[src/rtl/ni_inject_alloc.sv]
`default_nettype none
// ============================================================================
//  Module      : ni_inject_alloc
//  Description : Injection-side VC and link allocator between a network
//                interface and the local router input link. One packet at a
//                time owns a VC. A VC is only handed out when its downstream
//                buffer is completely empty, so packets never share a buffer.
//                Flits are then granted onto the link one at a time, with a
//                per-VC credit counter that tracks free downstream slots.
//  Revision    : 1.0 - initial release
// ----------------------------------------------------------------------------
//  Ports
//    clk            in   1               clock
//    rst_n          in   1               asynchronous active-low reset
//    Request_VA     in   NUM_VC          VC allocation request from the NI
//    Request_SA     in   NUM_VC          link request from the NI
//    Flit           in   FLIT_SIZE       NI buffered flit
//    FlitType       in   FLIT_TYPE_SIZE  type code of Flit
//    BroadcastFlit  in   1               broadcast flag of Flit
//    CreditIn       in   NUM_VC          credit return pulse per VC
//    Grant_VA       out  NUM_VC          one-hot VC grant pulse
//    Grant_SA       out  NUM_VC          one-hot link grant pulse
//    FlitOut        out  FLIT_SIZE       link flit
//    FlitTypeOut    out  FLIT_TYPE_SIZE  link flit type
//    BroadcastOut   out  1               link broadcast flag
//    FlitValidOut   out  1               link flit valid
//    VcOut          out  NUM_VC          one-hot VC of the link flit
//    CreditErr      out  1               sticky credit-overflow flag
// ============================================================================
module ni_inject_alloc #(
  parameter int FLIT_SIZE      = 64,
  parameter int FLIT_TYPE_SIZE = 2,
  parameter int NUM_VC         = 2,
  parameter int BUF_DEPTH      = 4
) (
  input  logic                      clk,
  input  logic                      rst_n,
  input  logic [NUM_VC-1:0]         Request_VA,
  input  logic [NUM_VC-1:0]         Request_SA,
  input  logic [FLIT_SIZE-1:0]      Flit,
  input  logic [FLIT_TYPE_SIZE-1:0] FlitType,
  input  logic                      BroadcastFlit,
  input  logic [NUM_VC-1:0]         CreditIn,
  output logic [NUM_VC-1:0]         Grant_VA,
  output logic [NUM_VC-1:0]         Grant_SA,
  output logic [FLIT_SIZE-1:0]      FlitOut,
  output logic [FLIT_TYPE_SIZE-1:0] FlitTypeOut,
  output logic                      BroadcastOut,
  output logic                      FlitValidOut,
  output logic [NUM_VC-1:0]         VcOut,
  output logic                      CreditErr
);

  localparam int VCW  = (NUM_VC > 1) ? $clog2(NUM_VC) : 1;
  localparam int VCW1 = VCW + 1;
  localparam int CW   = $clog2(BUF_DEPTH + 1);

  // Flit type codes of the network common header:
  // header = 0, body = 1, tail = 2, header_tail = 3.
  localparam logic [FLIT_TYPE_SIZE-1:0] c_FT_TAIL        = FLIT_TYPE_SIZE'(2);
  localparam logic [FLIT_TYPE_SIZE-1:0] c_FT_HEADER_TAIL = FLIT_TYPE_SIZE'(3);
  localparam logic [CW-1:0]             c_CREDIT_FULL    = CW'(BUF_DEPTH);

  typedef enum logic [0:0] {
    ST_IDLE   = 1'b0,
    ST_ACTIVE = 1'b1
  } state_t;

  state_t              r_state;
  state_t              w_state_nxt;
  logic [VCW-1:0]      r_cur_vc;
  logic [VCW-1:0]      w_cur_vc_nxt;
  logic [VCW-1:0]      r_rr_ptr;       // highest-priority VC for the next VA
  logic [VCW-1:0]      w_rr_ptr_nxt;
  logic [NUM_VC-1:0]   r_owned;
  logic [NUM_VC-1:0]   w_owned_nxt;
  logic [NUM_VC-1:0]   r_grant_va;
  logic [NUM_VC-1:0]   w_grant_va_nxt;
  logic [NUM_VC-1:0]   r_grant_sa;
  logic [NUM_VC-1:0]   w_grant_sa_nxt;

  logic [FLIT_SIZE-1:0]      r_flit;
  logic [FLIT_TYPE_SIZE-1:0] r_flit_type;
  logic                      r_bcast;
  logic                      r_flit_valid;
  logic [NUM_VC-1:0]         r_vc_out;
  logic                      r_credit_err;

  logic [CW-1:0]       w_credit [NUM_VC];
  logic [NUM_VC-1:0]   w_credit_ovf;
  logic [NUM_VC-1:0]   w_credit_ok;
  logic [NUM_VC-1:0]   w_eligible;
  logic [NUM_VC-1:0]   w_va_req;

  logic                w_va_found;
  logic [VCW-1:0]      w_va_pick;
  logic [VCW1-1:0]     w_rr_sum;
  logic [VCW-1:0]      w_rr_cand;

  logic [NUM_VC-1:0]   w_cur_onehot;
  logic [NUM_VC-1:0]   w_pick_onehot;
  logic                w_flit_fire;
  logic                w_release;

  // --------------------------------------------------------------------------
  // Per-VC credit counters. The decrement belongs to the cycle in which the
  // link grant is visible, i.e. the cycle whose closing edge launches the flit.
  // --------------------------------------------------------------------------
  for (genvar v = 0; v < NUM_VC; v++) begin : g_credit
    logic [CW-1:0] r_cnt;
    logic          w_dec;
    logic          w_inc;

    assign w_dec = r_grant_sa[v];
    assign w_inc = CreditIn[v];

    always_ff @(posedge clk or negedge rst_n) begin
      if (!rst_n) begin
        r_cnt <= c_CREDIT_FULL;
      end else if (w_inc && !w_dec) begin
        // A return into a full counter is dropped; the error flag records it.
        if (r_cnt != c_CREDIT_FULL) begin
          r_cnt <= r_cnt + CW'(1);
        end
      end else if (w_dec && !w_inc) begin
        r_cnt <= r_cnt - CW'(1);
      end
    end

    assign w_credit[v]     = r_cnt;
    assign w_credit_ovf[v] = w_inc && !w_dec && (r_cnt == c_CREDIT_FULL);
    // A credit arriving this cycle is usable immediately, so a stalled packet
    // resumes on the cycle right after the return pulse.
    assign w_credit_ok[v]  = (r_cnt != '0) || w_inc;
    // Only an empty downstream buffer may be handed to a new packet.
    assign w_eligible[v]   = !r_owned[v] && (r_cnt == c_CREDIT_FULL);
  end

  assign w_va_req = Request_VA & w_eligible;

  // --------------------------------------------------------------------------
  // Round-robin pick among requested, eligible VCs starting at r_rr_ptr.
  // --------------------------------------------------------------------------
  always_comb begin : p_rr_pick
    w_va_found = 1'b0;
    w_va_pick  = '0;
    w_rr_sum   = '0;
    w_rr_cand  = '0;
    for (int i = 0; i < NUM_VC; i++) begin
      w_rr_sum = {1'b0, r_rr_ptr} + VCW1'(i);
      if (w_rr_sum >= VCW1'(NUM_VC)) begin
        w_rr_sum = w_rr_sum - VCW1'(NUM_VC);
      end
      w_rr_cand = w_rr_sum[VCW-1:0];
      if (!w_va_found && w_va_req[w_rr_cand]) begin
        w_va_found = 1'b1;
        w_va_pick  = w_rr_cand;
      end
    end
  end

  assign w_cur_onehot  = NUM_VC'(1) << r_cur_vc;
  assign w_pick_onehot = NUM_VC'(1) << w_va_pick;

  // The flit presented while Grant_SA is high is the one sent on the link.
  assign w_flit_fire = |r_grant_sa;
  assign w_release   = w_flit_fire &&
                       ((FlitType == c_FT_TAIL) || (FlitType == c_FT_HEADER_TAIL));

  // --------------------------------------------------------------------------
  // Control FSM: next state and next grant values.
  // --------------------------------------------------------------------------
  always_comb begin : p_fsm_next
    w_state_nxt    = r_state;
    w_cur_vc_nxt   = r_cur_vc;
    w_rr_ptr_nxt   = r_rr_ptr;
    w_owned_nxt    = r_owned;
    w_grant_va_nxt = '0;
    w_grant_sa_nxt = '0;

    case (r_state)
      ST_IDLE: begin
        if (!(|r_grant_va) && w_va_found) begin
          w_grant_va_nxt = w_pick_onehot;
          w_cur_vc_nxt   = w_va_pick;
          w_owned_nxt    = r_owned | w_pick_onehot;
          w_rr_ptr_nxt   = (w_va_pick == VCW'(NUM_VC - 1)) ? '0 : w_va_pick + VCW'(1);
          w_state_nxt    = ST_ACTIVE;
        end
      end

      ST_ACTIVE: begin
        // No grant while one is showing: at most one flit every two cycles.
        if (Request_SA[r_cur_vc] && !(|r_grant_sa) && w_credit_ok[r_cur_vc]) begin
          w_grant_sa_nxt = w_cur_onehot;
        end
        if (w_release) begin
          w_owned_nxt = r_owned & ~w_cur_onehot;
          w_state_nxt = ST_IDLE;
        end
      end

      default: begin
        w_state_nxt = ST_IDLE;
      end
    endcase
  end

  // --------------------------------------------------------------------------
  // State and control registers.
  // --------------------------------------------------------------------------
  always_ff @(posedge clk or negedge rst_n) begin
    if (!rst_n) begin
      r_state    <= ST_IDLE;
      r_cur_vc   <= '0;
      r_rr_ptr   <= '0;
      r_owned    <= '0;
      r_grant_va <= '0;
      r_grant_sa <= '0;
    end else begin
      r_state    <= w_state_nxt;
      r_cur_vc   <= w_cur_vc_nxt;
      r_rr_ptr   <= w_rr_ptr_nxt;
      r_owned    <= w_owned_nxt;
      r_grant_va <= w_grant_va_nxt;
      r_grant_sa <= w_grant_sa_nxt;
    end
  end

  // --------------------------------------------------------------------------
  // Link output registers. Payload holds between flits; valid and VC pulse.
  // --------------------------------------------------------------------------
  always_ff @(posedge clk or negedge rst_n) begin
    if (!rst_n) begin
      r_flit       <= '0;
      r_flit_type  <= '0;
      r_bcast      <= 1'b0;
      r_flit_valid <= 1'b0;
      r_vc_out     <= '0;
      r_credit_err <= 1'b0;
    end else begin
      if (w_flit_fire) begin
        r_flit      <= Flit;
        r_flit_type <= FlitType;
        r_bcast     <= BroadcastFlit;
      end
      r_flit_valid <= w_flit_fire;
      r_vc_out     <= r_grant_sa;
      r_credit_err <= r_credit_err | (|w_credit_ovf);
    end
  end

  assign Grant_VA     = r_grant_va;
  assign Grant_SA     = r_grant_sa;
  assign FlitOut      = r_flit;
  assign FlitTypeOut  = r_flit_type;
  assign BroadcastOut = r_bcast;
  assign FlitValidOut = r_flit_valid;
  assign VcOut        = r_vc_out;
  assign CreditErr    = r_credit_err;

endmodule
`default_nettype wire

[config.mk]
export PLATFORM = ihp-sg13g2
export DESIGN_NAME = ni_inject_alloc
export DESIGN_NICKNAME = d
export VERILOG_FILES = /design/src/rtl/ni_inject_alloc.sv
export SDC_FILE = /design/constraint.sdc
export NUM_CORES = 1
export LEC_CHECK = 0
export ABC_AREA = 0
export BUFFER_PORTS_ARGS = -buffer_cell sg13g2_buf_2
export CAP_MARGIN = 0
export CELL_PAD_IN_SITES_DETAIL_PLACEMENT = 0
export CELL_PAD_IN_SITES_GLOBAL_PLACEMENT = 2
export CORE_MARGIN = 24
export CORE_UTILIZATION = 36
export CTS_CLUSTER_DIAMETER = 150
export DETAILED_ROUTE_END_ITERATION = 6
export GPL_TIMING_DRIVEN = 0
export PLACE_DENSITY_LB_ADDON = 0.25
export SLEW_MARGIN = 20
export SYNTH_ARGS = -nofsm -noshare
export SYNTH_HDL_FRONTEND = slang
export SYNTH_SLANG_ARGS = --single-unit
[constraint.sdc]
create_clock -name clk -period 2 [get_ports clk]
set_input_delay 0.3 -clock clk [delete_from_list [all_inputs] [get_ports clk]]
set_output_delay 0.3 -clock clk [all_outputs]
set_load 0.01 [all_outputs]
-- Word-level counts from Yosys, hierarchy flattened
Cells that the tools add are included.
- register bits after elaboration: 86
- output and inout bits: 75
- add/sub/neg operators: 8
- $lt $le $gt $ge: 5
- equal/unequal tests: 10
- shift-type cells: 2
- mux-type cells: 31
- bitwise operators: 6
- reduce and logical (&&, ||, !) cells: 36
- operators with widths (kind ; count):
    3-bit two-way mux ; 6
    1-bit two-way mux ; 17
    1-bit logical AND ; 13
    2-bit two-way mux ; 6
    1-bit logical NOT ; 9
    2-bit AND reduction ; 4
    3-bit by 1-bit adder with 3-bit output, second input constant ; 2
    3-bit equality test, second input constant ; 2
    1-bit by 2-bit < comparator with 1-bit output, second input constant ; 3
    3-bit != test, second input constant ; 2
    3-bit nonzero test ; 2
    2-bit OR reduction ; 3
    3-bit by 1-bit subtractor with 3-bit output, second input constant ; 2
    2-bit bitwise AND ; 2
    2-bit equality test, second input constant ; 2
    2-bit by 1-bit != test with 1-bit output, second input constant ; 2
    2-bit != test, second input constant ; 2
    2-bit case mux with 2 select lines ; 1
    2-bit nonzero test ; 2
    1-bit by 1-bit left shift with 2-bit output, first input constant ; 2
    1-bit logical OR ; 3
    1-bit by 1-bit adder with 2-bit output, second input constant ; 1
    1-bit by 2-bit greater-or-equal comparator with 1-bit output, second input constant ; 1
    2-bit greater-or-equal comparator, second input constant ; 1
    other kinds (7) ; 8

-- Logic depth before layout (Yosys ltp)
Gate-level depths: netlist of run 1.
- word-level depth: 13
- gate-level depth with buffers: 7
- mapped depth without buffers: 5

-- Worst setup path after synthesis of run 1
Ideal clock, no wire load.
- path kind: reg-to-reg
- start: reg r_grant_sa[1] (netlist: Grant_SA[1])
- end: reg r_flit[16] (netlist: FlitOut[16])
- library setup time: 117 ps
- data arrival time: 771 ps
- required time: 1883 ps
- slack: 1112 ps
- cell stages (with the launch flop): 7
- buffers on the path: 3
- cells stage by stage: dfrbpq_1 buf_4 nor2_2 inv_4 buf_8 buf_8 mux2_1
- cells in the longest elaborated chain, start to end: 1
- RTL lines (element ; line ; RTL):
    start: declaration ; 79 ; logic [NUM_VC-1:0] r_grant_sa;
    start signal: assignment ; 226 ; r_grant_sa <= w_grant_sa_nxt;
    2-bit OR reduction ; 166 ; assign w_flit_fire = |r_grant_sa;
    end signal: assignment ; 243 ; r_flit <= Flit;
    end: declaration ; 82 ; logic [FLIT_SIZE-1:0] r_flit;
No other way between the ends.
A chain may end at the register's enable or synchronous reset.

-- Final worst setup path of run 1
- start: reg r_grant_sa[1] (netlist: Grant_SA[1])
- end: reg r_flit[22] (netlist: FlitOut[22])
Same word-level chain as after synthesis.

==> results of run 1 <==
[worst register-to-register path: cells and delay by family (launching register included)]
kind | cells | stage delay (ps)
flip-flops | 1 | 200
multiplexers | 1 | 220
AND/OR/NAND/NOR | 1 | 80
buffers and inverters | 6 | 890
[cell usage after synthesis (2+ instances only)]
cell	number	area [sq um]
dfrbpq_1	86	4210
mux2_1	66	1200
o21ai_1	9	81.6
nor2_1	8	58.1
a21oi_1	7	63.5
buf_4	6	87.1
inv_1	6	32.7
nand2_1	6	43.5
nand2b_1	5	45.4
nor3_1	5	45.4
nand4_1	4	43.5
xnor2_1	4	58.1
nand3_1	3	27.2
a21o_1	2	25.4
buf_8	2	47.2
[where the power goes]
part	internal (mW)	total, mW	switching, mW
Combinational	1.15	1.95	0.807
Clock	0.618	1.07	0.456
Sequential	3.48	3.77	0.288
Total	5.24	6.79	1.55
[kinds of logic after synthesis]
group | share of synthesized area, %
DFF | 68.2
muxes | 19.4
and+or+nand+nor | 5.82
AOI/OAI and AO/OA | 2.76
buffers and inverters | 2.88
xor gates and xnor gates | 0.940
[routing by layer]
layer	vias to the layer above	part of all wire [%]	global-route usage [%]	wire length, microns
Metal1	1260	-	-	-
Metal2	1073	48	12.8	6730
Metal3	6	52	11.0	7290
Metal4	0	0.25	0	35
Metal5	-	0	0	0
[registers in the layout (all words and copies together), names as in the netlist, 2 cells and up]
signal and flops:
Grant_SA 2, VcOut 2, g_credit.r_cnt 6, FlitTypeOut 2, FlitOut 64, r_owned 2, Grant_VA 2
[placed cells by master (no fill, tap or decap)]
cell / count
and3_1: 1
inv_4: 1
or2_1: 1
a21o_1: 2
xnor2_1: 4
nand4_1: 4
o21ai_1: 9
nor2b_1: 1
inv_1: 16
nor4_2: 1
buf_1: 21
and2_1: 1
nand2_1: 6
buf_4: 7
nor4_1: 1
nand3_1: 3
nand2b_1: 5
or3_1: 1
nor2_1: 8
dfrbpq_1: 86
a21oi_1: 7
buf_8: 18
nor2_2: 1
nor3_1: 5
buf_2: 149
mux2_1: 66
[final cells by class]
| type | instances | area, sq um | share of cell area (%) |
|---|---|---|---|
| flip-flops and latches | 86 | 4210 | 51.8 |
| clock inverters | 10 | 54.4 | 0.670 |
| repair buffers | 170 | 1500 | 18.5 |
| multi-input cells | 127 | 1790 | 22.0 |
| clock buffers | 17 | 392 | 4.82 |
| inverters | 7 | 43.5 | 0.536 |
| plain buffers | 8 | 134 | 1.65 |
[worst paths after layout]
| path | end | slack (ps) |
|---|---|---|
| setup reg to reg | FlitOut[22]$_DFFE_PN0P_ | 500 |
| max in group asynchronous | FlitOut[48]$_DFFE_PN0P_ | 970 |
| hold / removal | Grant_SA[0]$_DFF_PN0_ | 130 |
| setup / recovery | FlitOut[22]$_DFFE_PN0P_ | 500 |
| hold reg to reg | VcOut[1]$_DFF_PN0_ | 230 |
| min in group asynchronous | g_credit[0].r_cnt[1]$_DFFE_PN0P_ | 450 |
==> impl_metrics.env, run 1 <==
export IMPL_initialDrtViolationCount=81
export IMPL_finalSetupViolCount=0
export IMPL_place_area_sq_um=7680
export IMPL_dieArea_sq_um=32000
export IMPL_grt_overflow=0
export IMPL_grt_max_degree=17
export IMPL_dp_cells=398
export IMPL_grt_pass1_vias=2689
export IMPL_fin_skew_ps=3.73
export IMPL_clock_sinks=86
export IMPL_period_minus_slack_ps=1500
export IMPL_dp_hpwl_mm=11.5
export IMPL_crit_fanout=8
export IMPL_fill_cells=965
export IMPL_holdPathStages=3
export IMPL_rsz0062_at_grt="false"
export IMPL_yosysWarningCount=1
export IMPL_total_leakage_power_nw=594
export IMPL_fp_row_count=34
export IMPL_r2r_cells=8
export IMPL_setup_ws_ps=497
export IMPL_hold_start="Request_SA[0]"
export IMPL_end_kind="flip-flop"
export IMPL_final_cells=425
export IMPL_clock_latency_ps=330
export IMPL_syn_to_final_growth_pct=31.6
export IMPL_cp_num_cells=8
export IMPL_clock_tree_buffer_depth=2
export IMPL_crit_chain="buf_4 > nor2_2 > inv_4 > buf_8 > buf_1 > buf_8 > buf_1 > mux2_1"
export IMPL_dpl_worst_slack_ps=445
export IMPL_port_buffers=149
export IMPL_relSlewSlack_pct=88.8
export IMPL_antenna_found_initial=0
export IMPL_cellPowerDensity_nw_per_um2=836
export IMPL_post_cts_setup_buffers=0
export IMPL_ant_nets=0
export IMPL_initial_core_util_pct=36.8
export IMPL_r2r_start="Grant_SA[1]$_DFF_PN0_"
export IMPL_worstSetupPathType="flip-flop to flip-flop"
export IMPL_cp_slowest_cell="buf_1"
export IMPL_ys_ff_latch=86
export IMPL_synthFlopType="dfrbpq_1"
export IMPL_diodes=0
export IMPL_critical_path_top_delay_family="buffers and inverters"
export IMPL_final_area_sq_um=8130
export IMPL_fin_util_pct=48.4
export IMPL_violations="fanout limit"
export IMPL_firstDrtPassIters=4
export IMPL_fin_crit_sh_pct=75.2
export IMPL_vias=2339
export IMPL_routed_wl_mm=14.1
export IMPL_drv_fanout=1
export IMPL_wl_per_cell_microns=33.1
export IMPL_taps=0
export IMPL_yosysUniqueCellTypes=24
export IMPL_max_cap_violations=0
export IMPL_ys_seq_area_share_pct=68.2
export IMPL_cts_tree="done"
export IMPL_avgSynthCellArea_sq_um=27.1
export IMPL_fin_setup_tns_ps=0
export IMPL_worstMarginPinSlew_ps=282
export IMPL_startpoint="Grant_SA[1]$_DFF_PN0_"
export IMPL_h_tree_depth=4
export IMPL_power_mw=6.79
export IMPL_finalHoldWorstSlack_ps=126
export IMPL_grt_pass1_wl_mm=20.1
export IMPL_syn_cell_area_sq_um=6180
export IMPL_irDropWorstVdd_v=0.00678
export IMPL_cp_data_required_time_ps=2210
export IMPL_hp_class="primary input to flip-flop"
export IMPL_cts_buffers=17
export IMPL_worst_setup_path_start_kind="flip-flop"
export IMPL_die_h_microns=179
export IMPL_finalHoldViolations=0
export IMPL_cts_hold_fix_buffers=0
export IMPL_fin_nets=492
export IMPL_synth_fp_nets=303
export IMPL_grt_usage_pct=5.91
export IMPL_cpPeakStageDelay_ps=240
export IMPL_drc=0
export IMPL_gp_congestion=0.547
export IMPL_slew_violations=0
export IMPL_die_w_microns=179
export IMPL_clk_pin_slew_ps=40
export IMPL_routed_via_density=5.50
export IMPL_fmax_ghz=0.665
export IMPL_fp_coreArea_sq_um=16800
export IMPL_cts_resized=0
export IMPL_drive_gt1_share_pct=41.6
export IMPL_critPathBufInv=6
export IMPL_io_pins=150
export IMPL_cts_root_buf="buf_4"
export IMPL_status="finished, violations left"
export IMPL_crit_arrival_ps=1710
export IMPL_syn_inst=228
Note: power is estimated with default switching activity, not from simulation.
==> run 2, diff against run 1 <==
Settings changed: ABC_AREA 0 to 1, CORE_UTILIZATION 36 to 30.
Clock period 2 ns to 1.2 ns, I/O delays scaled along.
==> impl_metrics.env, run 2 <==
export IMPL_clk_pin_slew_ps=30
export IMPL_ys_top_cells_by_area="dfrbpq_1 (67%), mux2_1 (19%), nand2_1 (2.5%)"
export IMPL_cellPowerDensity_nw_per_um2=1510
export IMPL_dp_hpwl_mm=12.1
export IMPL_grt_pass1_vias=2767
export IMPL_crit_arrival_ps=1280
export IMPL_die_w_microns=193
export IMPL_drv_fanout=1
export IMPL_hold_start="Request_SA[0]"
export IMPL_avgSynthCellArea_sq_um=25.4
export IMPL_setup_ws_ps=97.5
export IMPL_dieArea_sq_um=37100
export IMPL_power_mw=13.1
export IMPL_firstDrtPassIters=3
export IMPL_fp_row_count=37
export IMPL_synth_fp_nets=322
export IMPL_synthTopCellsByCount="dfrbpq_1 (86), mux2_1 (66), nand2_1 (22)"
export IMPL_finalSetupViolCount=0
export IMPL_fmax_ghz=0.907
export IMPL_irDropWorstVdd_v=0.0176
export IMPL_syn_inst=247
export IMPL_initialDrtViolationCount=68
export IMPL_r2r_cells=6
export IMPL_port_buffers=149
export IMPL_clock_tree_buffer_depth=2
export IMPL_grt_max_degree=17
export IMPL_startpoint="Grant_SA[0]$_DFF_PN0_"
export IMPL_syn_cell_area_sq_um=6280
export IMPL_fin_util_pct=42.7
export IMPL_clock_latency_ps=300
export IMPL_clock_sinks=86
export IMPL_worstSetupPathType="flip-flop to flip-flop"
export IMPL_largest_register_ffs=64
export IMPL_yosysMostFrequentCell="dfrbpq_1"
export IMPL_ant_nets=0
export IMPL_yosysTopAreaCellShare_pct=67.1
export IMPL_final_cells=445
export IMPL_routed_via_density=5.40
export IMPL_slew_violations=0
export IMPL_cts_tree="done"
export IMPL_crit_fanout=8
export IMPL_grt_pass1_wl_mm=21.3
export IMPL_fp_coreArea_sq_um=20200
export IMPL_end_kind="flip-flop"
export IMPL_holdPathStages=3
export IMPL_dp_cells=417
export IMPL_grt_overflow=0
export IMPL_io_pins=150
export IMPL_yosysWarningCount=1
export IMPL_synthFlopType="dfrbpq_1"
export IMPL_cts_hold_fix_buffers=0
export IMPL_routed_wl_mm=14.8
export IMPL_taps=0
export IMPL_hold_end="Grant_SA[0]$_DFF_PN0_"
export IMPL_hp_class="primary input to flip-flop"
export IMPL_worst_setup_path_start_kind="flip-flop"
export IMPL_rsz0062_at_grt="false"
export IMPL_r2r_slack_ps=100
export IMPL_syn_to_final_growth_pct=37.4
export IMPL_fin_skew_ps=9.32
export IMPL_fin_crit_sh_pct=91.9
export IMPL_total_leakage_power_nw=788
export IMPL_cts_root_buf="buf_8"
export IMPL_cts_buffers=17
export IMPL_drc=0
export IMPL_yosysTopAreaCell="dfrbpq_1"
export IMPL_finalHoldViolations=0
export IMPL_dpl_worst_slack_ps=-384
export IMPL_violations="fanout limit"
export IMPL_ys_ff_latch=86
export IMPL_yosysUniqueCellTypes=23
export IMPL_die_h_microns=193
export IMPL_grt_usage_pct=5.39
export IMPL_status="finished, violations left"
export IMPL_antenna_found_initial=0
export IMPL_drive_gt1_share_pct=42.5
export IMPL_diodes=0
export IMPL_wl_per_cell_microns=33.2
export IMPL_worstReg2RegEnd="FlitOut[23]$_DFFE_PN0P_"
export IMPL_gp_congestion=0.555
export IMPL_period_minus_slack_ps=1100
export IMPL_cp_data_required_time_ps=1370
export IMPL_initial_core_util_pct=31.1
export IMPL_fin_nets=512
export IMPL_vias=2401
export IMPL_relSlewSlack_pct=90.2
export IMPL_final_cell_mix="buf_2 (154), dfrbpq_1 (86), mux2_1 (66)"
export IMPL_h_tree_depth=4
export IMPL_ys_seq_area_share_pct=67.1
export IMPL_final_common_cell="buf_2"
export IMPL_worstMarginPinSlew_ps=245
export IMPL_max_cap_violations=0
export IMPL_r2r_start="Grant_SA[0]$_DFF_PN0_"
[run 2: critical path, stage by stage (launching register included)]
cell and delay [ps]:
dfrbpq_1 220, nor2_2 100, buf_4 130, buf_4 150, buf_8 100, buf_4 120, mux2_1 170
[run 2: per-layer routing]
layer	up-vias	GRT usage [%]	wire [microns]
Metal2	1106	11.7	7020
Metal5	-	0	0
Metal3	0	10.0	7760
Metal1	1295	-	-
Metal4	0	0	0
[run 2: logic make-up (layout without fill, tap and decap cells)]
group	after synthesis	count (layout)	synth area share (%)
compound gates	12	12	1.82
xor+xnor	4	4	0.925
buf+inv	22	220	3.15
flops	86	86	67.1
mux	66	66	19.1
simple gates	57	57	7.89
[run 2: worst max path at each step]
stage / end / slack [ps] / cells past startpoint
floorplan: FlitOut[10]$_DFFE_PN0P_ / 370 / 4
global placement: FlitOut[16]$_DFFE_PN0P_ / -350 / 1
detailed placement: FlitOut[23]$_DFFE_PN0P_ / -380 / 6
CTS: FlitOut[22]$_DFFE_PN0P_ / 30 / 6
global route: FlitOut[16]$_DFFE_PN0P_ / 9 / 6
finish: FlitOut[23]$_DFFE_PN0P_ / 100 / 6
[run 2: layout make-up]
type                       instances  area [sq um]
fill                            1213         11600
sequential                        86          4210
multi-input combinational        139          1870
timing repair buffer             171          1540
clock buffer                      17           749
buffer                             7           112
inverter                          15          85.3
clock inverter                    10          54.4
[run 2: where the power goes]
| group | total (mW) | switching [mW] | internal [mW] |
|---|---|---|---|
| combinational | 3.77 | 1.58 | 2.20 |
| clock | 2.97 | 0.948 | 2.02 |
| sequential | 6.31 | 0.460 | 5.85 |
[run 2: timing repair]
item | CTS | global route
setup buffers | 1 | 0
pin swaps | 1 | 0
endpoints found under the setup margin | 33 | 24
resized for setup | 5 | 4
[run 2: stage by stage]
step                hold WS (ps)  cell area (sq um)  TNS, ps
detailed placement           268               7780    -9610
global placement             269               7630   -27270
global route                33.8               8620        0
floorplan                    252               6280        0
finish                      72.6               8620        0
CTS                         39.2               8610        0
==> run 3, diff against run 2 <==
Settings changed: PLACE_DENSITY set to 0.8, PLACE_DENSITY_LB_ADDON 0.25 to not set, REMOVE_ABC_BUFFERS set to 1.
==> impl_metrics.env, run 3 (synthesized netlist as in run 2, its figures left out) <==
export IMPL_final_cell_mix="buf_2 (154), dfrbpq_1 (86), mux2_1 (66)"
export IMPL_worstSetupPathType="flip-flop to flip-flop"
export IMPL_irDropWorstVdd_v=0.0112
export IMPL_worstMarginPinSlew_ps=248
export IMPL_fp_row_count=37
export IMPL_gp_congestion=0.544
export IMPL_cts_tree="done"
export IMPL_clock_tree_buffer_depth=2
export IMPL_cellPowerDensity_nw_per_um2=1510
export IMPL_cts_hold_fix_buffers=0
export IMPL_finalSetupViolCount=0
export IMPL_period_minus_slack_ps=1090
export IMPL_clk_pin_slew_ps=30
export IMPL_vias=2403
export IMPL_drc=0
export IMPL_ant_nets=0
export IMPL_diodes=0
export IMPL_grt_max_degree=17
export IMPL_firstDrtPassIters=3
export IMPL_fmax_ghz=0.915
export IMPL_post_cts_setup_buffers=0
export IMPL_port_buffers=149
export IMPL_cp_num_cells=6
export IMPL_fin_skew_ps=5.36
export IMPL_total_leakage_power_nw=798
export IMPL_fin_crit_sh_pct=91.1
export IMPL_fin_setup_tns_ps=0
export IMPL_clock_latency_ps=290
export IMPL_fp_coreArea_sq_um=20200
export IMPL_finalHoldViolations=0
export IMPL_grt_pass1_vias=2807
export IMPL_hp_class="primary input to flip-flop"
export IMPL_r2r_cells=6
export IMPL_grt_pass1_wl_mm=20.5
export IMPL_status="finished, violations left"
export IMPL_violations="fanout limit"
export IMPL_worst_setup_path_start_kind="flip-flop"
export IMPL_holdPathStages=3
export IMPL_wl_per_cell_microns=32.6
export IMPL_clock_sinks=86
export IMPL_crit_chain="nor2_2 > buf_2 > buf_4 > buf_4 > buf_4 > mux2_1"
export IMPL_fin_nets=511
export IMPL_cp_data_required_time_ps=1370
export IMPL_multi_input_area_sq_um=1870
export IMPL_cpPeakStageDelay_ps=210
export IMPL_io_pins=150
export IMPL_cts_root_buf="buf_8"
export IMPL_crit_path_frequent_cell="buf_4"
export IMPL_critPathBufInv=4
export IMPL_cp_slowest_cell="dfrbpq_1"
export IMPL_taps=0
export IMPL_crit_arrival_ps=1260
export IMPL_max_cap_violations=0
export IMPL_end_kind="flip-flop"
export IMPL_initial_core_util_pct=31.1
export IMPL_drv_fanout=1
export IMPL_finalHoldWorstSlack_ps=68.0
export IMPL_routed_wl_mm=14.5
export IMPL_dieArea_sq_um=37100
export IMPL_relSlewSlack_pct=90.1
export IMPL_dp_hpwl_mm=11.8
export IMPL_routed_via_density=5.41
export IMPL_slew_violations=0
export IMPL_initialDrtViolationCount=63
export IMPL_die_w_microns=193
export IMPL_antenna_found_initial=0
export IMPL_critical_path_top_delay_family="buffers and inverters"
export IMPL_drive_gt1_share_pct=41.7
export IMPL_rsz0062_at_grt="false"
export IMPL_syn_to_final_growth_pct=36.4
export IMPL_crit_fanout=8
export IMPL_largest_register_ffs=64
export IMPL_grt_overflow=0
export IMPL_grt_usage_pct=5.15
export IMPL_fill_cells=1193
export IMPL_cts_buffers=17
export IMPL_h_tree_depth=4
export IMPL_final_seq_area_sq_um=4210
export IMPL_die_h_microns=193
export IMPL_final_common_cell="buf_2"
## run 3: cell types whose count changed in the layout (fill, tap and decap cells not counted)
| cell | change |
|---|---|
| buf_4 | -1 |
| buf_1 | +3 |
| buf_8 | -3 |
## run 3: per-layer routing
layer	wire length, microns	GRT usage (%)	vias to the layer above	share of wire [%]
Metal1	-	-	1294	-
Metal2	7340	11.6	1105	51
Metal3	7120	9.20	4	49
Metal4	12	0	0	0.083
Metal5	0	0	-	0
## run 3: cell type report
type,instances,area share (%)
Multi-Input combinational cell,139,21.8
Clock buffer,17,8.75
Timing Repair Buffer,177,18.6
Clock inverter,10,0.636
Inverter,15,0.996
Sequential cell,86,49.2
## run 3: stage by stage
stage / power (mW) / setup slack (ps) / utilization, % / std cells / cell area [sq um]
final: 12.9 / 107 / 42.4 / 444 / 8560
after global routing: 13.5 / 1.37 / 42.4 / 444 / 8560
after CTS: 13.1 / 66.2 / 42.3 / 444 / 8560
after detailed placement: 10.0 / -332 / 38.2 / 417 / 7720
after global placement: 9.75 / -1240 / 37.2 / 389 / 7520
after floorplan: 8.55 / -665 / - / 240 / 6160
## run 3: worst reg2reg max path, stage delays in order, from the launching register on
cell and delay, ps:
dfrbpq_1 210, nor2_2 70, buf_2 120, buf_4 120
buf_4 130, buf_4 150, mux2_1 180
## run 3: final timing paths
path	start	slack, ps	to
max	Grant_SA[1]$_DFF_PN0_	110	FlitOut[38]$_DFFE_PN0P_
min	Request_SA[0]	70	Grant_SA[0]$_DFF_PN0_
max reg2reg	Grant_SA[1]$_DFF_PN0_	110	FlitOut[38]$_DFFE_PN0P_
min reg2reg	Grant_SA[0]$_DFF_PN0_	260	VcOut[0]$_DFF_PN0_
max in group asynchronous	rst_n	370	FlitOut[22]$_DFFE_PN0P_
min in group asynchronous	rst_n	330	FlitOut[6]$_DFFE_PN0P_
## run 3: where the power goes
group / switching [mW] / internal [mW] / total, mW
logic: 1.55 / 2.08 / 3.63
clock network: 0.932 / 2.02 / 2.95
registers: 0.462 / 5.85 / 6.31
total: 2.95 / 9.94 / 12.9
## run 3: what timing repair did
| action | CTS | global route |
|---|---|---|
| gates cloned | 0 | 0 |
| resized for setup | 11 | 2 |
| endpoints found under the setup margin | 29 | 16 |
